This run uses the IHP SG13G2 PDK with a modified .lib file. The gates' delay, capacitance and power values were changed, so the results differ from those of the original IHP SG13G2. The other PDK files (.lef, .gds, wire RC) are unchanged.

<file path="src/rtl/enc_pkg.sv">
// Shared constants for the 3x8 decoder / 8x3 encoder pair: index width and FSM encoding.
package enc_pkg;
  localparam int ONEHOT_W = 8;
  localparam int CODE_W   = $clog2(ONEHOT_W);

  localparam logic S_IDLE = 1'b0;
  localparam logic S_SCAN = 1'b1;
endpackage

</file>
<file path="src/rtl/prio_enc.sv">
// Combinational priority encoder: index of the first set bit, plus any/single-bit flags.
module prio_enc #(
  parameter int WIDTH     = 8,
  parameter bit LSB_FIRST = 1'b1,
  parameter int CODE_W    = $clog2(WIDTH)
) (
  input  logic [WIDTH-1:0]  mask,
  output logic [CODE_W-1:0] code,
  output logic              any,
  output logic              single
);
  // Scan from the low-priority end so the winning bit is written last.
  always_comb begin
    code = '0;
    if (LSB_FIRST) begin
      for (int i = WIDTH - 1; i >= 0; i--)
        if (mask[i]) code = CODE_W'(i);
    end else begin
      for (int i = 0; i < WIDTH; i++)
        if (mask[i]) code = CODE_W'(i);
    end
  end

  assign any    = |mask;
  assign single = any && ((mask & (mask - WIDTH'(1))) == '0);
endmodule

</file>
<file path="src/rtl/encoder_8x3_stream.sv">
// Streaming 8-to-3 encoder: one output beat per set bit of each accepted mask word,
// in priority order, with the final beat flagged; all-zero words give one empty beat.
module encoder_8x3_stream
  import enc_pkg::*;
#(
  parameter int WIDTH     = ONEHOT_W,
  parameter int CODE_W    = $clog2(WIDTH),
  parameter bit LSB_FIRST = 1'b1
) (
  input  logic              clk,
  input  logic              rst_n,
  input  logic              in_valid,
  output logic              in_ready,
  input  logic [WIDTH-1:0]  in_data,
  output logic              out_valid,
  input  logic              out_ready,
  output logic [CODE_W-1:0] out_code,
  output logic              out_last,
  output logic              out_empty
);
  logic              r_state, w_state_nxt;
  logic [WIDTH-1:0]  r_mask;
  logic              r_empty;
  logic [CODE_W-1:0] w_code;
  logic              w_any, w_single;
  logic              w_in_xfer, w_out_xfer;

  prio_enc #(.WIDTH(WIDTH), .LSB_FIRST(LSB_FIRST), .CODE_W(CODE_W)) u_prio (
    .mask  (r_mask),
    .code  (w_code),
    .any   (w_any),
    .single(w_single)
  );

  assign w_out_xfer = out_valid && out_ready;
  assign w_in_xfer  = in_valid && in_ready;

  always_ff @(posedge clk or negedge rst_n) begin
    if (!rst_n) r_state <= S_IDLE;
    else        r_state <= w_state_nxt;
  end

  // A new word accepted alongside the last beat keeps us in SCAN: no bubble.
  always_comb begin
    w_state_nxt = r_state;
    case (r_state)
      S_IDLE:  if (w_in_xfer) w_state_nxt = S_SCAN;
      S_SCAN:  if (w_out_xfer && out_last && !w_in_xfer) w_state_nxt = S_IDLE;
      default: w_state_nxt = S_IDLE;
    endcase
  end

  always_comb begin
    out_valid = (r_state == S_SCAN);
    out_empty = out_valid && r_empty;
    out_last  = out_valid && (r_empty || w_single);
    out_code  = (out_valid && w_any) ? w_code : '0;
    in_ready  = (r_state == S_IDLE) || (w_out_xfer && out_last);
  end

  always_ff @(posedge clk or negedge rst_n) begin
    if (!rst_n) begin
      r_mask  <= '0;
      r_empty <= 1'b0;
    end else if (w_in_xfer) begin
      r_mask  <= in_data;
      r_empty <= (in_data == '0);
    end else if (w_out_xfer) begin
      r_mask  <= r_mask & ~(WIDTH'(1) << out_code);
      if (out_last) r_empty <= 1'b0;
    end
  end
endmodule
</file>
<file path="config.mk">
export PLATFORM = ihp-sg13g2
export DESIGN_NAME = encoder_8x3_stream
export DESIGN_NICKNAME = d
export VERILOG_FILES = /design/src/rtl/enc_pkg.sv /design/src/rtl/prio_enc.sv /design/src/rtl/encoder_8x3_stream.sv
export SDC_FILE = /design/constraint.sdc
export NUM_CORES = 1
export LEC_CHECK = 0
export BUFFER_PORTS_ARGS = -buffer_cell sg13g2_buf_1
export CAP_MARGIN = 15
export CORE_AREA = 18 18 81 84
export CTS_CLUSTER_DIAMETER = 80
export DETAILED_ROUTE_END_ITERATION = 12
export DIE_AREA = 0 0 99 102
export LIB_FILES = /design/modified/sg13g2_stdcell_typ_1p20V_25C.lib
export PLACE_DENSITY_LB_ADDON = 0.08
export SLEW_MARGIN = 5
export SYNTH_ARGS = -nofsm -noshare
export SYNTH_HDL_FRONTEND = slang
export SYNTH_SLANG_ARGS = --single-unit
</file>
<file path="constraint.sdc">
create_clock -name clk -period 1.1 [get_ports clk]
set_clock_uncertainty 0.2 [all_clocks]
set_input_delay 0.22 -clock clk [delete_from_list [all_inputs] [get_ports clk]]
set_output_delay 0.22 -clock clk [all_outputs]
set_load 0.01 [all_outputs]
</file>
<file path="ihp-sg13g2_excerpts/config.mk">
# Some lines of ihp-sg13g2/config.mk
# The design's config.mk overrides what is set with ?=.
export DONT_USE_CELLS += \
sg13g2_lgcp_1 \
sg13g2_sighold \
sg13g2_slgcp_1 \
sg13g2_dfrbp_2
export MIN_ROUTING_LAYER    ?= Metal2
export MAX_ROUTING_LAYER    ?= Metal5
</file>
<file path="ihp-sg13g2_excerpts/tech.lef">
# Some lines of ihp-sg13g2/lef/sg13g2_tech.lef
LAYER Metal1
  TYPE ROUTING ;
  DIRECTION HORIZONTAL ;
  PITCH 0.42 ;
  WIDTH 0.16 ;
END Metal1
LAYER Metal2
  TYPE ROUTING ;
  DIRECTION VERTICAL ;
  PITCH 0.48 ;
  WIDTH 0.20 ;
END Metal2
LAYER Metal3
  TYPE ROUTING ;
  DIRECTION HORIZONTAL ;
  PITCH 0.42 ;
  WIDTH 0.20 ;
END Metal3
LAYER Metal4
  TYPE ROUTING ;
  DIRECTION VERTICAL ;
  PITCH 0.48 ;
  WIDTH 0.20 ;
END Metal4
LAYER Metal5
  TYPE ROUTING ;
  DIRECTION HORIZONTAL ;
  PITCH 0.42 ;
  WIDTH 0.20 ;
END Metal5
# Some lines of ihp-sg13g2/lef/sg13g2_stdcell.lef
SITE CoreSite
  CLASS CORE ;
  SIZE 0.48 BY 3.78 ;
END CoreSite
</file>
<file path="ihp-sg13g2_excerpts/setRC.tcl">
# Some lines of ihp-sg13g2/setRC.tcl
# kohm/um and pF/um, for estimates until the routed wires are extracted.
set_layer_rc -layer Metal2 -resistance 2.53519E-03 -capacitance 1.69121E-04
set_layer_rc -layer Metal3 -resistance 1.54329E-03 -capacitance 1.82832E-04
set_layer_rc -layer Metal4 -resistance 6.31424E-04 -capacitance 1.66454E-04
set_layer_rc -layer Metal5 -resistance 6.84051E-04 -capacitance 8.57431E-05
set_wire_rc -signal -resistance 2.07259E-03 -capacitance 1.73072E-04
set_wire_rc -clock -resistance 2.48603E-03 -capacitance 1.44812E-04
</file>
<file path="ihp-sg13g2_excerpts/modified/cells.lib">
/* Modified .lib (not the original IHP SG13G2 values) */
/* An excerpt, not the whole library; the values are the modified ones that the flow read. It holds,
   for a selection of cell families, the type with the most total area after synthesis of run 1. It
   also covers part of the worst setup path after synthesis of run 1. Delay tables are given for
   some arcs of that path, cut to the rows and columns near its slews and loads. Further tables are
   examples, with their first few index points only. Everything else is left out. */
/* /design/modified/sg13g2_stdcell_typ_1p20V_25C.lib (modified) */
library (sg13g2_stdcell_typ_1p20V_25C) {
  delay_model : table_lookup;
  capacitive_load_unit (1,pf);
  leakage_power_unit : "1pW";
  time_unit : "1ns";
  voltage_unit : "1V";
  nom_voltage : 1.2;
  power_lut_template (POWER_7x7ds1) {
    variable_1 : input_transition_time;
    variable_2 : total_output_net_capacitance;
  }
  lu_table_template (TIMING_DELAY_7x7ds1) {
    variable_1 : input_net_transition;
    variable_2 : total_output_net_capacitance;
  }
  power_lut_template (passive_POWER_7x1ds1) {
    variable_1 : input_transition_time;
  }
  cell (sg13g2_a21oi_1) {
    area : 9.072;
    cell_leakage_power : 61.8176;
    pin (Y) {
      direction : "output";
      function : "!((A1*A2)+B1)";
      max_capacitance : 0.3;
      timing () {
        related_pin : "A1";
        timing_sense : negative_unate;
        timing_type : combinational;
        cell_rise (TIMING_DELAY_7x7ds1) {
          index_1 ("0.0186, 0.0966, 0.174");
          index_2 ("0.001, 0.0234, 0.039");
          values ( \
            "0.0422192, 0.160833, 0.241862", \
            "0.065383, 0.190046, 0.271457", \
            "0.0780629, 0.214607, 0.297054" \
          );
        }
      }
    }
    pin (A1) {
      direction : "input";
      capacitance : 0.0022303;
      rise_capacitance : 0.00220958;
      fall_capacitance : 0.00225102;
    }
    pin (A2) {
      direction : "input";
      capacitance : 0.00225662;
      rise_capacitance : 0.00229091;
      fall_capacitance : 0.00222234;
    }
    pin (B1) {
      direction : "input";
      capacitance : 0.00212993;
      rise_capacitance : 0.00218211;
      fall_capacitance : 0.00207776;
    }
  }
  cell (sg13g2_and2_1) {
    area : 9.072;
    cell_leakage_power : 66.0528;
    pin (X) {
      direction : "output";
      function : "(A*B)";
      max_capacitance : 0.3;
      timing () {
        related_pin : "A";
        timing_sense : positive_unate;
        timing_type : combinational;
        cell_rise (TIMING_DELAY_7x7ds1) {
          index_1 ("0.0186, 0.0966, 0.174");
          index_2 ("0.001, 0.0234");
          values ( \
            "0.0669605, 0.136433", \
            "0.0994721, 0.169927", \
            "0.120807, 0.192097" \
          );
        }
      }
    }
    pin (A) {
      direction : "input";
      capacitance : 0.00236458;
      rise_capacitance : 0.00236626;
      fall_capacitance : 0.00236289;
    }
    pin (B) {
      direction : "input";
      capacitance : 0.00235859;
      rise_capacitance : 0.00240823;
      fall_capacitance : 0.00230895;
    }
  }
  cell (sg13g2_buf_8) {
    area : 23.5872;
    cell_leakage_power : 581.86;
    pin (X) {
      direction : "output";
      function : "A";
      max_capacitance : 2.4;
      timing () {
        related_pin : "A";
        timing_sense : positive_unate;
        timing_type : combinational;
        cell_rise (TIMING_DELAY_7x7ds1) {
          index_1 ("0.0186, 0.0966");
          index_2 ("0.001, 0.1872, 0.312");
          values ( \
            "0.0374332, 0.0862364, 0.115627", \
            "0.0627646, 0.112356, 0.141647" \
          );
        }
      }
    }
    pin (A) {
      direction : "input";
      capacitance : 0.00650999;
      rise_capacitance : 0.00661873;
      fall_capacitance : 0.00640127;
    }
  }
  cell (sg13g2_dfrbpq_1) {
    area : 48.9888;
    cell_leakage_power : 214.417;
    pin (Q) {
      direction : "output";
      function : "IQ";
      max_capacitance : 0.3;
      timing () {
        related_pin : "CLK";
        timing_sense : non_unate;
        timing_type : rising_edge;
        cell_fall (TIMING_DELAY_7x7ds1) {
          index_1 ("0.0186, 0.0966");
          index_2 ("0.001, 0.0234");
          values ( \
            "0.0987424, 0.133836", \
            "0.122812, 0.157986" \
          );
        }
      }
    }
    pin (CLK) {
      direction : "input";
      capacitance : 0.00213265;
      rise_capacitance : 0.0022864;
      fall_capacitance : 0.00195328;
      internal_power () {
        rise_power (passive_POWER_7x1ds1) {
          index_1 ("0.0186, 0.0966");
          values ( \
            "0.0104945, 0.0101275" \
          );
        }
      }
    }
    pin (D) {
      direction : "input";
      capacitance : 0.00109311;
      rise_capacitance : 0.00108534;
      fall_capacitance : 0.00110088;
    }
    pin (RESET_B) {
      direction : "input";
      capacitance : 0.00391673;
      rise_capacitance : 0.00392437;
      fall_capacitance : 0.00391035;
    }
    ff (IQ,IQN) {
      clear : "RESET_B'";
      clocked_on : "CLK";
      next_state : "D";
    }
  }
  cell (sg13g2_inv_1) {
    area : 5.4432;
    cell_leakage_power : 40.322;
    pin (Y) {
      direction : "output";
      function : "!(A)";
      max_capacitance : 0.3;
      timing () {
        related_pin : "A";
        timing_sense : negative_unate;
        timing_type : combinational;
        cell_rise (TIMING_DELAY_7x7ds1) {
          index_1 ("0.0186, 0.0966, 0.174");
          index_2 ("0.001, 0.0234, 0.039");
          values ( \
            "0.0203591, 0.0840479, 0.126856", \
            "0.0394351, 0.126105, 0.170619", \
            "0.0489647, 0.15942, 0.209125" \
          );
        }
      }
    }
    pin (A) {
      direction : "input";
      capacitance : 0.00275275;
      rise_capacitance : 0.00280243;
      fall_capacitance : 0.00270308;
    }
  }
  cell (sg13g2_nand3_1) {
    area : 9.072;
    cell_leakage_power : 67.1323;
    pin (Y) {
      direction : "output";
      function : "!(A*B*C)";
      max_capacitance : 0.3;
      internal_power () {
        related_pin : "C";
        rise_power (POWER_7x7ds1) {
          index_1 ("0.0186, 0.0966, 0.174");
          index_2 ("0.001, 0.0234");
          values ( \
            "0.0024215, 0.00243378", \
            "0.00220291, 0.00232392", \
            "0.00226457, 0.00226585" \
          );
        }
      }
    }
    pin (A) {
      direction : "input";
      capacitance : 0.00299496;
      rise_capacitance : 0.00303237;
      fall_capacitance : 0.00295755;
    }
    pin (B) {
      direction : "input";
      capacitance : 0.00312987;
      rise_capacitance : 0.00323951;
      fall_capacitance : 0.00302023;
    }
    pin (C) {
      direction : "input";
      capacitance : 0.00309834;
      rise_capacitance : 0.00322426;
      fall_capacitance : 0.00297241;
    }
  }
  cell (sg13g2_nand4_1) {
    area : 10.8864;
    pin (Y) {
      direction : "output";
      function : "!(A*B*C*D)";
      max_capacitance : 0.3;
      timing () {
        related_pin : "D";
        timing_sense : negative_unate;
        timing_type : combinational;
        cell_rise (TIMING_DELAY_7x7ds1) {
          index_1 ("0.0186, 0.0966");
          index_2 ("0.001, 0.0234");
          values ( \
            "0.0365692, 0.107124", \
            "0.072309, 0.154034" \
          );
        }
      }
    }
    pin (A) {
      direction : "input";
      capacitance : 0.00298587;
      rise_capacitance : 0.00301857;
      fall_capacitance : 0.00295316;
    }
    pin (B) {
      direction : "input";
      capacitance : 0.00313075;
      rise_capacitance : 0.00323126;
      fall_capacitance : 0.00303024;
    }
    pin (C) {
      direction : "input";
      capacitance : 0.00315023;
      rise_capacitance : 0.00326396;
      fall_capacitance : 0.00303651;
    }
    pin (D) {
      direction : "input";
      capacitance : 0.00311931;
      rise_capacitance : 0.00324612;
      fall_capacitance : 0.00299252;
    }
  }
  cell (sg13g2_nor2_1) {
    area : 7.2576;
    cell_leakage_power : 45.6079;
    pin (Y) {
      direction : "output";
      function : "!(A+B)";
      max_capacitance : 0.3;
    }
    pin (A) {
      direction : "input";
      capacitance : 0.00273661;
      rise_capacitance : 0.00271096;
      fall_capacitance : 0.00276226;
    }
    pin (B) {
      direction : "input";
      capacitance : 0.00262715;
      rise_capacitance : 0.00269349;
      fall_capacitance : 0.00256081;
    }
  }
  cell (sg13g2_nor3_1) {
    area : 9.072;
    pin (Y) {
      direction : "output";
      function : "!(A+B+C)";
      max_capacitance : 0.3;
      timing () {
        related_pin : "B";
        timing_sense : negative_unate;
        timing_type : combinational;
        cell_fall (TIMING_DELAY_7x7ds1) {
          index_1 ("0.0186, 0.0966");
          index_2 ("0.001, 0.0234, 0.039");
          values ( \
            "0.021341, 0.0599123, 0.0859225", \
            "0.0433136, 0.0962637, 0.124193" \
          );
        }
      }
    }
    pin (A) {
      direction : "input";
      capacitance : 0.00270988;
      rise_capacitance : 0.00267312;
      fall_capacitance : 0.00274664;
    }
    pin (B) {
      direction : "input";
      capacitance : 0.00272003;
      rise_capacitance : 0.00271139;
      fall_capacitance : 0.00272869;
    }
    pin (C) {
      direction : "input";
      capacitance : 0.00260888;
      rise_capacitance : 0.00267856;
      fall_capacitance : 0.00253921;
    }
  }
  cell (sg13g2_nor4_2) {
    area : 21.7728;
    pin (Y) {
      direction : "output";
      function : "!(A+B+C+D)";
      max_capacitance : 0.6;
      timing () {
        related_pin : "A";
        timing_sense : negative_unate;
        timing_type : combinational;
        cell_rise (TIMING_DELAY_7x7ds1) {
          index_1 ("0.0186, 0.0966");
          index_2 ("0.001, 0.0468");
          values ( \
            "0.0867391, 0.301169", \
            "0.106595, 0.321454" \
          );
        }
      }
    }
    pin (A) {
      direction : "input";
      capacitance : 0.00518299;
      rise_capacitance : 0.00512312;
      fall_capacitance : 0.00524286;
    }
    pin (B) {
      direction : "input";
      capacitance : 0.00514544;
      rise_capacitance : 0.00512983;
      fall_capacitance : 0.00516105;
    }
    pin (C) {
      direction : "input";
      capacitance : 0.00510485;
      rise_capacitance : 0.00513014;
      fall_capacitance : 0.00507957;
    }
    pin (D) {
      direction : "input";
      capacitance : 0.00498057;
      rise_capacitance : 0.00514681;
      fall_capacitance : 0.00481433;
    }
  }
  cell (sg13g2_o21ai_1) {
    area : 9.072;
    cell_leakage_power : 53.1888;
    pin (Y) {
      direction : "output";
      function : "!((A1+A2)*B1)";
      max_capacitance : 0.3;
      timing () {
        related_pin : "A2";
        timing_sense : negative_unate;
        timing_type : combinational;
        cell_rise (TIMING_DELAY_7x7ds1) {
          index_1 ("0.0186, 0.0966");
          index_2 ("0.001, 0.0234");
          values ( \
            "0.0520506, 0.192564", \
            "0.0782287, 0.224273" \
          );
        }
      }
      internal_power () {
        related_pin : "B1";
        rise_power (POWER_7x7ds1) {
          index_1 ("0.0186, 0.0966, 0.174");
          index_2 ("0.001, 0.0234");
          values ( \
            "0.0014327, 0.00186716", \
            "0.00130295, 0.00166749", \
            "0.00142839, 0.00154511" \
          );
        }
      }
    }
    pin (A1) {
      direction : "input";
      capacitance : 0.00350641;
      rise_capacitance : 0.00360275;
      fall_capacitance : 0.00341008;
    }
    pin (A2) {
      direction : "input";
      capacitance : 0.00347422;
      rise_capacitance : 0.00366864;
      fall_capacitance : 0.00327981;
    }
    pin (B1) {
      direction : "input";
      capacitance : 0.00333802;
      rise_capacitance : 0.0034316;
      fall_capacitance : 0.00324443;
    }
  }
  cell (sg13g2_or3_2) {
    area : 14.5152;
    cell_leakage_power : 114.158;
    pin (X) {
      direction : "output";
      function : "(A+B+C)";
      max_capacitance : 0.6;
      timing () {
        related_pin : "A";
        timing_sense : positive_unate;
        timing_type : combinational;
        cell_rise (TIMING_DELAY_7x7ds1) {
          index_1 ("0.0186, 0.0966");
          index_2 ("0.001, 0.0468, 0.078");
          values ( \
            "0.0461706, 0.0918381, 0.119073", \
            "0.0733119, 0.119418, 0.146574" \
          );
        }
      }
    }
    pin (A) {
      direction : "input";
      capacitance : 0.00250812;
      rise_capacitance : 0.00251616;
      fall_capacitance : 0.00250007;
    }
    pin (B) {
      direction : "input";
      capacitance : 0.00244589;
      rise_capacitance : 0.00247964;
      fall_capacitance : 0.00241215;
    }
    pin (C) {
      direction : "input";
      capacitance : 0.00232481;
      rise_capacitance : 0.00242015;
      fall_capacitance : 0.00222947;
    }
  }
}
</file>
# results with the modified .lib
### After elaboration in Yosys (flattened, before gate mapping)

Cells that the tools add are included.
W data, S select, Z words.

| word-level totals | value |
|---|---|
| register bits | 10 |
| output and inout port bits | 7 |
| word-level logic and storage cells | 43 |
| bits in read-only memories | 0 |
| latch bits | 0 |
| bits in writable memories | 0 |
| memories | 0 |

| operators by class | value |
|---|---|
| reductions and logical operators | 17 |
| $lt $le $gt $ge | 0 |
| divide/modulo/power cells | 0 |
| eq/ne operators | 0 |
| shift-type cells | 1 |
| bitwise gates (word level) | 4 |
| mux-type cells | 17 |
| $mul | 0 |
| add/subtract/negate cells | 1 |

Operators by type and width:

| kind | number |
|---|---|
| $mux W3 | 9 |
| $and A8 B8 Y8 | 2 |
| $logic_not A8 Y1 | 2 |
| $mux W8 | 2 |
| $logic_and A1 B1 Y1 | 8 |
| $not A8 Y8 | 1 |
| $reduce_or A8 Y1 | 1 |
| $shl A1 B3 Y8 const A | 1 |
| $sub A8 B1 Y8 const B | 1 |
| $mux W1 | 5 |
| $reduce_bool A2 Y1 | 2 |
| $logic_or A1 B1 Y1 | 2 |
| $pmux W1 S2 | 1 |
| $reduce_and A2 Y1 | 1 |
| $logic_not A1 Y1 | 1 |
| $not A1 Y1 | 1 |

### Logic depth before layout (Yosys ltp)

Gate-level depths: netlist of run 1.

| logic depth | value |
|---|---|
| word-level depth | 14 |
| gate-level depth with buffers | 7 |

### By module

A second synthesis of run 1 with hierarchy kept.

| second synthesis, totals | value |
|---|---|
| cell total of the unflattened synthesis | 87 |
| area, all modules | 1,251.9 µm² |

Modules (own cells, without submodules):

| module | cells each | area an instance (µm²) | instances | seq. area each (µm²) |
|---|---|---|---|---|
| encoder_8x3_stream | 63 | 1,023.3 | 1 | 489.9 |
| prio_enc | 24 | 228.5 | 1 | 0.0 |

### Worst setup path after synthesis of run 1

No wires, ideal clock.

| path | value |
|---|---|
| path kind | register to output |
| from | register r_mask[2] |
| to | output in_ready |
| path slack | -100 ps |
| stages on the path, launching flop included | 7 |
| arrival | 780 ps |
| required time | 680 ps |
| cell sequence | dfrbpq_1 -> nor4_2 -> nand4_1 -> nand4_1 -> buf_8 -> nor3_1 -> o21ai_1 |

| on the way | value |
|---|---|
| cells in the longest elaborated chain, start to end | 8 |
| elaborated cells between the ends (all ways) | 9 |
| classes of those cells | add/sub (1); bitwise (1); reduce/logical (7) |

Ends and longest elaborated chain:

| element | line | source |
|---|---|---|
| start: declaration | encoder_8x3_stream.sv:22 | `logic [WIDTH-1:0] r_mask;` |
| start signal: assignment | encoder_8x3_stream.sv:66 | `r_mask <= in_data;` |
| start signal: assignment | encoder_8x3_stream.sv:69 | `r_mask <= r_mask & ~(WIDTH'(1) << out_code);` |
| $sub A8 B1 Y8 | prio_enc.sv:25 | `assign single = any && ((mask & (mask - WIDTH'(1))) == '0);` |
| $and A8 B8 Y8 | prio_enc.sv:25 |  |
| $logic_not A8 Y1 | prio_enc.sv:25 |  |
| $logic_and A1 B1 Y1 * | prio_enc.sv:25 |  |
| $logic_or A1 B1 Y1 * | encoder_8x3_stream.sv:56 | `out_last = out_valid && (r_empty \|\| w_single);` |
| $logic_and A1 B1 Y1 * | encoder_8x3_stream.sv:56 |  |
| $logic_and A1 B1 Y1 * | encoder_8x3_stream.sv:58 | `in_ready = (r_state == S_IDLE) \|\| (w_out_xfer && out_last);` |
| $logic_or A1 B1 Y1 * | encoder_8x3_stream.sv:58 |  |
| end: declaration | encoder_8x3_stream.sv:13 | `output logic in_ready,` |

Mark *: on every way between the ends. The rest lies on a longest branch, timed or not.

### Final worst setup path of run 1

Same ends and word-level chain as after synthesis.

### The excerpt's cells in the synthesized netlist of run 1

Cells by type:

| library cell | number | total area (µm²) |
|---|---|---|
| dfrbpq_1 | 10 | 489.9 |
| nand3_1 | 16 | 145.2 |
| o21ai_1 | 13 | 117.9 |
| nor2_1 | 12 | 87.1 |
| and2_1 | 7 | 63.5 |
| inv_1 | 10 | 54.4 |
| nand4_1 | 5 | 54.4 |
| nor4_2 | 2 | 43.5 |
| a21oi_1 | 4 | 36.3 |
| nor3_1 | 3 | 27.2 |
| buf_8 | 1 | 23.6 |
| or3_2 | 1 | 14.5 |
| types not in the excerpt (9) | 34 | 299.3 |
| total | 118 | 1,456.9 |

### Cell delays on the worst setup path before layout of run 1

No wires, ideal clock.

| start of the path | value |
|---|---|
| path kind | register to output |
| launch clock arrival | 0.0000 ns |

Arc by arc:

| library cell | pins | edges | input transition (ns) | load (pF) | arc delay (ns) | output arrival (ns) |
|---|---|---|---|---|---|---|
| dfrbpq_1 | CLK to Q | rise to fall | 0.0000 | 0.0158 | 0.1162 | 0.1162 |
| nor4_2 | A to Y | fall to rise | 0.0364 | 0.0246 | 0.2016 | 0.3178 |
| nand4_1 | D to Y | rise to fall | 0.2059 | 0.0030 | 0.1592 | 0.4769 |
| nand4_1 | D to Y | fall to rise | 0.0884 | 0.0066 | 0.0887 | 0.5656 |
| buf_8 | A to X | rise to rise | 0.0676 | 0.0340 | 0.0621 | 0.6277 |
| nor3_1 | B to Y | rise to fall | 0.0217 | 0.0058 | 0.0307 | 0.6584 |
| o21ai_1 | A2 to Y | fall to rise | 0.0550 | 0.0100 | 0.1217 | 0.7802 |

| at the end point | value |
|---|---|
| arrival | 0.7802 ns |
| required time | 0.6800 ns |
| path slack | -0.1002 ns |

# results with the modified .lib
==> results of run 1 <==
==> registers in the layout, summed over array words and instances, names as in the netlist <==
name       count
r_mask         8
r_empty        1
out_valid      1
==> worst max-delay path, cell delays in order (launching register included) <==
cell	delay (ns)
sg13g2_dfrbpq_1	0.12
sg13g2_nor4_2	0.13
sg13g2_buf_2	0.08
sg13g2_nand4_1	0.10
sg13g2_nand4_1	0.11
sg13g2_nor3_2	0.05
sg13g2_o21ai_1	0.07
sg13g2_buf_2	0.06
==> logic make-up (layout without fill, tap and decap cells) <==
family	count (synthesis)	count (layout)
AO/OA/AOI/OAI	22	22
AND/OR/NAND/NOR	72	72
flip-flops	10	10
buffers and inverters	14	61
==> path summary, 6_finish.rpt <==
kind | start | to | slack, ns | cells after the start
worst max-delay path | r_mask[2] | in_ready | -0.15 | 7
worst min-delay path | out_valid | out_valid | 0.06 | 2
worst max register to register | r_mask[3] | r_mask[6] | 0 | 9
worst min register to register | out_valid | out_valid | 0.06 | 2
max in group asynchronous | rst_n | r_mask[4] | 0.50 | 2
min in group asynchronous | rst_n | r_empty | 0.07 | 1
==> cell usage after synthesis <==
master,instances,area [µm²]
sg13g2_or3_2,1,14.5
sg13g2_nand2_1,18,131
sg13g2_buf_1,3,21.8
sg13g2_o21ai_1,13,118
sg13g2_nand3b_1,2,25.4
sg13g2_dfrbpq_1,10,490
sg13g2_nor3_1,3,27.2
sg13g2_and2_1,7,63.5
sg13g2_a21oi_1,4,36.3
sg13g2_nor4_2,2,43.5
sg13g2_nand3_1,16,145
sg13g2_inv_1,10,54.4
sg13g2_a221oi_1,2,29.0
sg13g2_or2_1,1,9.07
sg13g2_a21o_1,1,12.7
sg13g2_nand4_1,5,54.4
sg13g2_nand2b_1,3,27.2
sg13g2_nor4_1,2,21.8
sg13g2_nor2_1,12,87.1
sg13g2_a22oi_1,2,21.7
sg13g2_buf_8,1,23.6
==> cell type report <==
type	count	area, µm²	area share, %
timing repair buffer	47	448	23.2
clock buffer	4	34.5	1.78
multi-input combinational	94	893	46.2
inverter	10	54.4	2.82
sequential	10	503	26.0
==> metal layers <==
layer | GRT usage [%] | share of wire (%) | vias to the layer above
Metal4 | 0 | 3.0 | 0
Metal5 | 0 | 0 | -
Metal2 | 13.1 | 57 | 421
Metal3 | 6.54 | 40 | 33
Metal1 | - | - | 516
==> through the flow <==
step	power [mW]	worst slack, ns
floorplan	1.37	-0.0761
global placement	1.69	-0.000776
detailed placement	1.70	-0.0291
CTS	1.90	-0.111
global route	2.25	-0.219
finish	2.08	-0.151
==> power by group through the flow <==
stage	registers [mW]	clock network [mW]	logic (mW)
floorplan	0.724	0	0.646
global placement	0.716	0	0.977
detailed placement	0.716	0	0.985
CTS	0.717	0.110	1.07
global route	0.746	0.125	1.38
finish	0.738	0.107	1.23
==> repair_timing <==
item,in CTS,in global routing
hold buffers,0,0
cloned,0,0
setup buffers,6,7
pin swaps,3,14
gates resized for setup,7,23
setup endpoints to repair,4,13
==> results list, run 1 <==
- CP startpoint kind: flop
- Relative to the synthesized area, the layout overhead comes to 32.6%.
- Failing checks: negative setup slack
- Final Hold Violating Endpoints: 0
- Counting tap cells, the placed design contains a total of 155 instances.
- Simple-gate area share of the yosys netlist: between 40% and 50%
* Count of max-cap constraint violations: 0
- Setup repair after global routing missed its margin: yes
- During tapcell insertion the tool placed 0 well taps.
* Net switching power of the design: just under 800 µW
- Final critical-path required period: approximately 1.3 ns
* First-pass GRT wire length: 5340 µm
- Of the post-synthesis cell area, the part taken by muxes is 0%.
- The die is just over 100 µm tall.
* Post-DP Area: 0.00172 mm²
* Post-layout instance count excluding filler cells: 165
* Via count of the first global-routing pass: ~900
- The worst hold path belongs to the class flop to flop.
- For the worst setup path, the data required time is slightly below 0.7 ns.
* Metal3 wirelength from detailed routing: around 1300 µm
* Count of routing violations after the opening detailed-route iteration: between 40 and 50
- Starting density of the core: 36.3%
- The worst path uses 114% of the clock period.
- After synthesis the netlist holds a flip-flop and latch count of 10.
- Die W: around 99 µm
- Hold timing on the final database bottoms out at a slack of 0.0576 ns.
- For this run the aggregate overflow at the end of global routing stands at 0.
* Total via count in the routed design: 970
- Switching fraction of total power: around two fifths
- The final layout contains between 150 and 200 nets.
* Syn nets: 130
* Worst-case headroom to the max-slew limit: about nine tenths
* Kind of end point of the critical path: output pin
- Worst-case vdd ir drop: between 10000 and 15000 µV
* Count of cell types in the netlist: 21
- Power per Cell Area: between 1000 and 1500 mW/mm²
- Internal: about 1.3 mW
* Worst-margin pin slew: approximately 0.21 ns
- The clock network burns 5.1% of the power.
* FMAX: about 800 MHz
- In this run the deepest clock path goes through 2 buffers.
* Category of the most critical setup path: flop to output pin
* Mapped Area: 0.00146 mm²
- The number of antenna violations at the first check in global routing came to 0.
- Hpwl dp: around 2700 µm
- Dividing the detail-routed wire length by the instance count gives about 20 µm.
- The congestion estimate from routability-driven global placement came to ~0.51.
* H-tree levels: 1
- Across all setup checks in the final design, the least slack found is -0.151 ns.
- Total core area: 0.00401 mm²
- After technology mapping, the gate count stands at about 120.
* Pin count of the biggest net entering global routing: 9
- Mean cell area of the mapped netlist: 12.3 µm²
* Finished Core Util: roughly half
* Num ports: 19
- Xor-xnor portion of the synthesized cell area: 0%
- Of all nets on the critical path, the largest fanout is 4.
- Registers are responsible for a little over a third of the overall power.
* Crit path arrival time: 0.83 ns
- TritonCTS built the clock tree.
- Fraction of the yosys area taken by sequential cells: approximately a third
- Sum Neg Setup Slack: -0.295 ns
* Outcome: finished, violations left
- Leaving out fill and tap cells, the most frequent cell in the layout is sg13g2_buf_1.
* Leading cell types in the layout, fill and taps excluded: sg13g2_buf_1 (32), sg13g2_nand2_1 (17), sg13g2_nand3_1 (16), sg13g2_o21ai_1 (13), sg13g2_buf_2 (13)
- After synthesis, the largest family of logic cells by area is simple AND/OR/NAND/NOR gates.
* Total wirelength of the detailed-routed design: 3290 µm
* Die area: 0.0101 mm²
- Combinational cells account for 59.4% of the total power.
- 0 antenna diodes ended up in the layout.
- Wire length on Metal2: roughly 1900 µm
- Port buffer count: 18
- For this run, the total global-route usage over all layers was measured as 4.74%.
- Insertion delay of the later-clocked pin in the worst-skew pair: about 0.1 ns
- Post-synthesis compound-gate area fraction: roughly 15%
- The final count of pins violating max slew is 0.
- Leak: approximately 80 nW
* Drt drc: 0
- With fillers left out, the area of the finished cells amounts to between 0.0015 and 0.002 mm².
- Before antenna repair, the detailed router went through 4 iterations.
* Layout filler cell count: 264
* Warnings from Yosys: 1
* Clock Root Buffer: sg13g2_buf_2
* Detail-routed via count per cell: 5.88
* Site row count: 17
* Clock-pin slew of the registers on the worst-case setup and hold paths: 0.04 ns
- In this run the remaining antenna-violating nets after routing total 0.
* Number of max-fanout violations in the final report: 0
- Metal4 Wirelength: around 100 µm
- The post-route netlist has about a fifth of its cells at a drive strength greater than 1.
- Number of buffers added by the clock tree synthesis step: 3
- The clock drives 10 sinks.
- Setup violations remaining at the end of the flow were counted as 3.
No activity file was read; power rests on OpenSTA's default activity.
==> inputs of run 2 (changes only) <==
--- a/config.mk
+++ b/config.mk
@@ -7,10 +7,9 @@
 export LEC_CHECK = 0
 export BUFFER_PORTS_ARGS = -buffer_cell sg13g2_buf_1
 export CAP_MARGIN = 15
-export CORE_AREA = 18 18 81 84
+export CORE_UTILIZATION = 35
 export CTS_CLUSTER_DIAMETER = 80
 export DETAILED_ROUTE_END_ITERATION = 12
-export DIE_AREA = 0 0 99 102
 export LIB_FILES = /design/modified/sg13g2_stdcell_typ_1p20V_25C.lib
 export PLACE_DENSITY_LB_ADDON = 0.08
 export SLEW_MARGIN = 5
# results with the modified .lib
==> run 2 against run 1 <==
Against the previous run: the flow still finishes with violations (negative setup slack); total power down 4.0%; count of clock-buffer cells in the layout unchanged; first-iteration DRC count down 26%; global-route usage up 0.15 points; final cell count unchanged; setup slack better by 0.066 ns; die area down 1.9%; core utilization up 0.45 points; final area down 2.8%; combinational power down 7%; highest routed layer unchanged.
==> results list, run 2 (synthesis gave the netlist of run 1 again) <==
* Count of routing violations after the opening detailed-route iteration: 31 (-26%)
- The max-capacitance violation count came to 0 (unchanged).
* Detail-routed via count per cell: 5.73 (-2.6%)
- The combined global-route utilization of all metal layers is 4.88% (+0.15 points).
- The effective utilization at floorplan came to 37.7% (+1.4 points).
- TritonCTS built the clock tree.
- The core region area came to 0.00386 mm² (-3.7%).
- The final-report setup violation count came to 2 (-1).
- The final weighted congestion in routability-driven placement was 0.529 (+3.1%).
- The library cell used most frequently in the layout, excluding fill and tap cells, is sg13g2_buf_1.
* Pin count of the biggest net entering global routing: 9 (unchanged)
* Port buffer count: 18 (unchanged)
* Post-DR wirelength/cell: 19.0 µm (-4.4%)
* Number of pins exceeding their max-slew limit in the final report: 0 (unchanged)
- Max reg flops: 8 (unchanged)
- The count of TritonRoute iterations in the first routing pass is 4 (unchanged).
- The total instance count after detailed placement is 152 (-1.9%).
- The final reports fail on negative setup slack.
- Number of buffers added by the clock tree synthesis step: 3 (unchanged)
- Register-to-register setup slack: 0.06 ns (+0.06 ns)
- The normalized max-slew margin came to 93.1% (+1.4 points).
- The final hold slack is 0.0520 ns (-0.00562 ns).
- The minimum clock period after layout is 1.18 ns (-0.0664 ns).
- Setup repair after global routing missed its margin: yes
- Num ports: 19 (unchanged)
* Number of diodes: 0 (unchanged)
* Antenna violations before repair: 0 (unchanged)
- The worst-case setup slack after placement is -0.00624 ns (+0.0228 ns).
- Top Usage Layer GRT: Metal2
* Hpwl dp: 2490 µm (-7.9%)
- Metal4 GRT Util: 0% (unchanged)
* Power per Cell Area: 1060 mW/mm² (-1.2%)
- The data required time at the worst endpoint was 0.68 ns (about the same).
* Register bank with the most flops: r_mask
- Metal2 usage in global routing: 13.2% (+0.11 points)
* Drt drc: 0 (unchanged)
- Outcome: finished, violations left
* Buffer depth of the longest clock path: 2 (unchanged)
* Overall die height: 99.5 µm (-2.4%)
- Insertion delay of the later-clocked pin in the worst-skew pair: 0.11 ns (about the same)
- The portion of the clock cycle consumed by the worst path in the final layout is 108% (-6.0 points).
- Share of post-route cells with drive strength above 1: 18.2% (-2.4 points)
- Category of the most critical setup path: flop to output pin
* Residual overflow from global routing: 0 (unchanged)
- The final design utilization was 48.6% (+0.45 points).
* Total via count in the routed design: 945 (-2.6%)
- Kind of end point of the critical path: output pin
- The number of cells in the finished layout apart from fillers came to 165 (unchanged).
* First-pass GRT wire length: 5390 µm (+0.94%)
* Count of nets left with antenna violations after detail routing: 0 (unchanged)
* Max FO, Critical Path: 6 (+2)
- Area delta synth->final: 28.9%
- The horizontal extent of the die came to 99.5 µm (+0.53%).
- The Metal3 usage is 7.10% (+0.56 points).
* FMAX: 844 MHz (+5.6%)
- Number of clock sinks seen by CTS: 10 (unchanged)
- The cell area after layout was 0.00188 mm² (-2.8%).
- The number of hold violations in the final report came to 0 (unchanged).
- The area of the die is 0.00990 mm² (-1.9%).
* Via count of the first global-routing pass: 948 (+4.6%)
- Leading cell types in the layout, fill and taps excluded: sg13g2_buf_1 (35), sg13g2_nand2_1 (17), sg13g2_nand3_1 (16), sg13g2_o21ai_1 (13), sg13g2_buf_2 (13)
- The tightest min-delay check is of the flop to flop type.
- Fin worst setup slack: -0.0849 ns (+0.0664 ns)
* Leak: 74.5 nW (-6.7%)
- The number of max-fanout violations in the final report came to 0 (unchanged).
* Worst-case vdd ir drop: 22300 µV (+85%)
- The total length of routed wires was 3140 µm (-4.4%).
- The number of nets at the end of the flow is 178 (unchanged).
- The worst path arrival time is 0.76 ns (-0.07 ns).
- H-tree levels: 1 (unchanged)
- Site row count: 16 (-1)
- TAP cells: 0 (unchanged)
* Post-DP Area: 0.00170 mm² (-1.3%)
- CP startpoint kind: flop
* Worst-margin pin slew: 0.173 ns (-0.0355 ns)
- The clock slew seen by the registers of the worst setup and hold paths was 0.04 ns (about the same).
- Clock Root Buffer: sg13g2_buf_2
run 2: cell count changes in the layout (fill, tap and decap cells not counted):
cell             delta
sg13g2_dfrbpq_1     +1
sg13g2_nor3_2       -1
sg13g2_dfrbpq_2     -1
sg13g2_nor3_1       +1
sg13g2_nor2_2       +1
sg13g2_buf_1        +3
sg13g2_buf_8        -3
sg13g2_nor2_1       -1
run 2: worst paths after layout:
kind	start	depth (start not counted)	to
max	r_mask[5]	8	out_last
min	r_mask[0]	2	r_mask[0]
max reg2reg	r_mask[4]	9	r_mask[0]
min reg2reg	r_mask[0]	2	r_mask[0]
max in group asynchronous	rst_n	2	out_valid
min in group asynchronous	rst_n	1	r_mask[0]
run 2: per-stage QoR:
| stage | setup TNS, ns | power [mW] |
|---|---|---|
| 2_1_floorplan | -0.104 | 1.37 |
| 3_3_place_gp | 0 | 1.68 |
| 3_5_place_dp | -0.00624 | 1.67 |
| 4_1_cts | -0.145 | 1.89 |
| 5_1_grt | -0.486 | 2.19 |
| 6_report | -0.165 | 2.00 |
run 2: repair_timing:
item                                    4_1_cts  5_1_grt
endpoints found under the setup margin        2       14
pin swaps                                     3       13
hold buffers                                  0        0
resized for setup                             8       15
setup buffers                                 6        7
run 2: final cells by class:
type / instances / area [µm²]
clock buffers: 4 / 34.5
fillers: 260 / 1980
inverters: 10 / 54.4
multi-input cells: 94 / 889
flip-flops and latches: 10 / 501
repair buffers: 47 / 399
run 2: critical path, stage by stage (launching register included):
cell	delay, ns
sg13g2_dfrbpq_2	0.12
sg13g2_nor4_2	0.09
sg13g2_buf_2	0.08
sg13g2_nand4_1	0.10
sg13g2_nand4_1	0.11
sg13g2_nor3_2	0.05
sg13g2_buf_1	0.04
sg13g2_nor2_1	0.04
sg13g2_buf_2	0.06
run 2: where the power goes:
group | total (mW) | internal, mW | switching (mW)
Combinational | 1.15 | 0.519 | 0.628
Clock | 0.114 | 0.0463 | 0.0672
Sequential | 0.734 | 0.661 | 0.0731
run 2: routing by layer:
| layer | vias to the layer above | wire length [µm] |
|---|---|---|
| Metal1 | 513 | - |
| Metal4 | 0 | 37 |
| Metal2 | 417 | 1720 |
| Metal3 | 15 | 1380 |
| Metal5 | - | 0 |
==> inputs of run 3 (changes only) <==
--- a/config.mk
+++ b/config.mk
@@ -10,6 +10,7 @@
 export CORE_UTILIZATION = 35
 export CTS_CLUSTER_DIAMETER = 80
 export DETAILED_ROUTE_END_ITERATION = 12
+export HOLD_SLACK_MARGIN = 0.15
 export LIB_FILES = /design/modified/sg13g2_stdcell_typ_1p20V_25C.lib
 export PLACE_DENSITY_LB_ADDON = 0.08
 export SLEW_MARGIN = 5
# results with the modified .lib
==> run 3 against run 2 <==
Against the previous run: critical endpoint unchanged; combinational power grew 15%; final area is 23% higher; setup slack got worse by 0.0091 ns; sequential cell count unchanged; sequential power about the same; total power increased by 8.2%; worst hold slack improved by 0.084 ns; first-iteration DRC count rose by 84%; the run still ends with negative setup slack unresolved; largest power group unchanged; sequential share of layout area shrank 4.9 points.
==> results list, run 3 (synthesis gave the netlist of run 1 again) <==
- The count of buffers inserted at the top-level ports came to 18 (unchanged).
- Insertion delay of the later-clocked pin in the worst-skew pair: 0.10 ns (about the same)
- Leaving out fill and tap cells, the most frequent cell in the layout is sg13g2_buf_1.
- Worst Hold Class: input port to flop
- The starting DRC count in detailed routing came to 57 (+84%).
- The top-level port count came to 19 (unchanged).
* Drt drc: 0 (unchanged)
- Total wirelength of the detailed-routed design: 3540 µm (+13%)
- The top achievable clock speed is 837 MHz (-0.77%).
- Global router's overall resource usage: 5.44% (+0.56 points)
* Number of nets in the layout: 204 (+15%)
- The worst register-to-register path ends at r_mask[0].
* Final Total Pwr: 2.16 mW (+8.2%)
- The number of H-tree levels came to 1 (unchanged).
- Worst-case vdd ir drop: 16800 µV (-25%)
- Count of nets left with antenna violations after detail routing: 0 (unchanged)
- Reg-to-reg startpoint: r_mask[4]
- First-pass GRT wire length: 5980 µm (+11%)
* Gpl congestion: 0.529 (unchanged)
* Final-report setup violation count: 2 (unchanged)
- The total number of clock tree sinks came to 10 (unchanged).
- Worst-margin pin slew: 0.167 ns (-0.00567 ns)
* CP endpoint: out_last
- The effective utilization at floorplan is 37.7% (unchanged).
- Post-DR wirelength/cell: 18.5 µm (-2.6%)
* Portion of the clock cycle consumed by the worst path in the final layout: 109% (+0.83 points)
* Clock Root Buffer: sg13g2_buf_2
- The worst setup path is launched from a flop.
- Hpwl dp: 2490 µm (unchanged)
- The maximum root-to-sink buffer count came to 2 (unchanged).
* Outcome: finished, violations left
* Finished Core Util: 59.9% (+11 points)
- Count of max-cap constraint violations: 0 (unchanged)
- Site row count: 16 (unchanged)
- The final antenna diode count is 0 (unchanged).
* Number of pins exceeding their max-slew limit in the final report: 0 (unchanged)
* Required time of the worst setup path: 0.68 ns (about the same)
* Pin count of the biggest net entering global routing: 9 (unchanged)
- The area of the die came to 0.00990 mm² (unchanged).
- The total power divided by cell area was 934 mW/mm² (-12%).
- The detail-routed via count per cell was 5.51 (-3.8%).
* Max FO, Critical Path: 6 (unchanged)
- The total overflow reported by the global router was 0 (unchanged).
- Metal3 Track Usage GR: 7.48% (+0.38 points)
- Number of optimization iterations in the first detailed-route pass: 4 (unchanged)
* Metal4 GRT Util: 0% (unchanged)
- The minimum clock period after layout came to 1.19 ns (+0.00915 ns).
- Via count of the first global-routing pass: 1051 (+11%)
- Setup repair after global routing missed its margin: yes
- The worst-case reg-to-reg path depth was 10 (+1).
* Failing checks: negative setup slack
- Leading cell types in the layout, fill and taps excluded: sg13g2_buf_1 (33), sg13g2_dlygate4sd3_1 (22), sg13g2_buf_2 (18), sg13g2_nand2_1 (17), sg13g2_nand3_1 (16)
* Final Hold Violating Endpoints: 0 (unchanged)
- Area delta synth->final: 58.7%
- The normalized max-slew margin came to 93.3% (+0.23 points).
- Clock-pin slew of the registers on the worst-case setup and hold paths: 0.04 ns (about the same)
- The die extent in y was 99.5 µm (unchanged).
* Top Usage Layer GRT: Metal2
- The horizontal extent of the die was 99.5 µm (unchanged).
- The Metal2 layer usage reported by global route is 15.3% (+2.1 points).
- The via count came to 1052 (+11%).
* Kind of end point of the critical path: output pin
- The setup slack of the most critical reg-to-reg path was 0.05 ns (about the same).
- The most critical setup path has its startpoint at r_mask[3].
- CTS tree: built
- The worst path arrival time was 0.77 ns (about the same).
- More flip-flops sit in one register than any other, and that register is r_mask.
* Category of the most critical setup path: flop to output pin
- The tap cell count came to 0 (unchanged).
- Leak: 66.1 nW (-11%)
- Number of max-fanout violations in the final report: 0 (unchanged)
* Number of buffers added by the clock tree synthesis step: 3 (unchanged)
* Total core area: 0.00386 mm² (unchanged)
* Fin worst setup slack: -0.0941 ns (-0.00915 ns)
- The number of antenna violations at the first check in global routing is 0 (unchanged).
- Max reg flops: 8 (unchanged)
* Share of post-route cells with drive strength above 1: 20.4% (+2.2 points)
[run 3: critical path, stage by stage (launching register included)]
cell and delay [ns]:
sg13g2_dfrbpq_2 0.12, sg13g2_nor4_2 0.10, sg13g2_buf_2 0.08, sg13g2_nand4_1 0.10, sg13g2_nand4_1 0.10, sg13g2_nor3_2 0.05
sg13g2_buf_1 0.04, sg13g2_nor2_1 0.04, sg13g2_buf_2 0.06
[run 3: how the worst min path moves through the flow]
stage | from | depth (start not counted) | end | slack (ns)
6_report | in_data[7] | 5 | r_empty | 0.14
5_1_grt | in_data[7] | 5 | r_empty | 0.15
4_1_cts | in_data[1] | 4 | r_empty | 0.11
3_5_place_dp | r_mask[0] | 2 | r_mask[0] | 0.06
3_3_place_gp | r_mask[0] | 2 | r_mask[0] | 0.06
2_1_floorplan | r_empty | 2 | r_empty | 0.03
[run 3: final cells by class]
| type | count | area (µm²) |
|---|---|---|
| clock buffers | 4 | 34.5 |
| fillers | 236 | 1550 |
| inverters | 10 | 56.2 |
| multi-input cells | 94 | 914 |
| flip-flops and latches | 10 | 503 |
| repair buffers | 73 | 804 |
[run 3: layer usage]
| layer | up-vias | wire, µm |
|---|---|---|
| Metal4 | 0 | 79 |
| Metal5 | - | 0 |
| Metal2 | 462 | 2010 |
| Metal1 | 565 | - |
| Metal3 | 25 | 1450 |
[run 3: what timing repair did]
action	4_1_cts	5_1_grt
pin swaps	3	17
gates cloned	0	0
gates resized for setup	8	24
endpoints found under the setup margin	2	14
hold buffers	25	2
setup buffers	6	10
endpoints found under the hold margin	17	2
[run 3: per-stage QoR]
| stage | TNS (ns) | setup slack, ns | instance area (µm²) | cells | hold slack, ns |
|---|---|---|---|---|---|
| final | -0.186 | -0.0941 | 2310 | 191 | 0.136 |
| after global placement | 0 | 0.0215 | 1700 | 152 | 0.0566 |
| after detailed placement | -0.00624 | -0.00624 | 1700 | 152 | 0.0553 |
| after global routing | -0.512 | -0.188 | 2310 | 191 | 0.147 |
| after floorplan | -0.104 | -0.0761 | 1470 | 118 | 0.0294 |
| after CTS | -0.213 | -0.0716 | 2210 | 187 | 0.109 |
[run 3: where the power goes]
| part | switching [mW] | total [mW] | internal (mW) |
|---|---|---|---|
| logic | 0.670 | 1.32 | 0.647 |
| registers | 0.0691 | 0.733 | 0.664 |
| clock network | 0.0632 | 0.109 | 0.0463 |
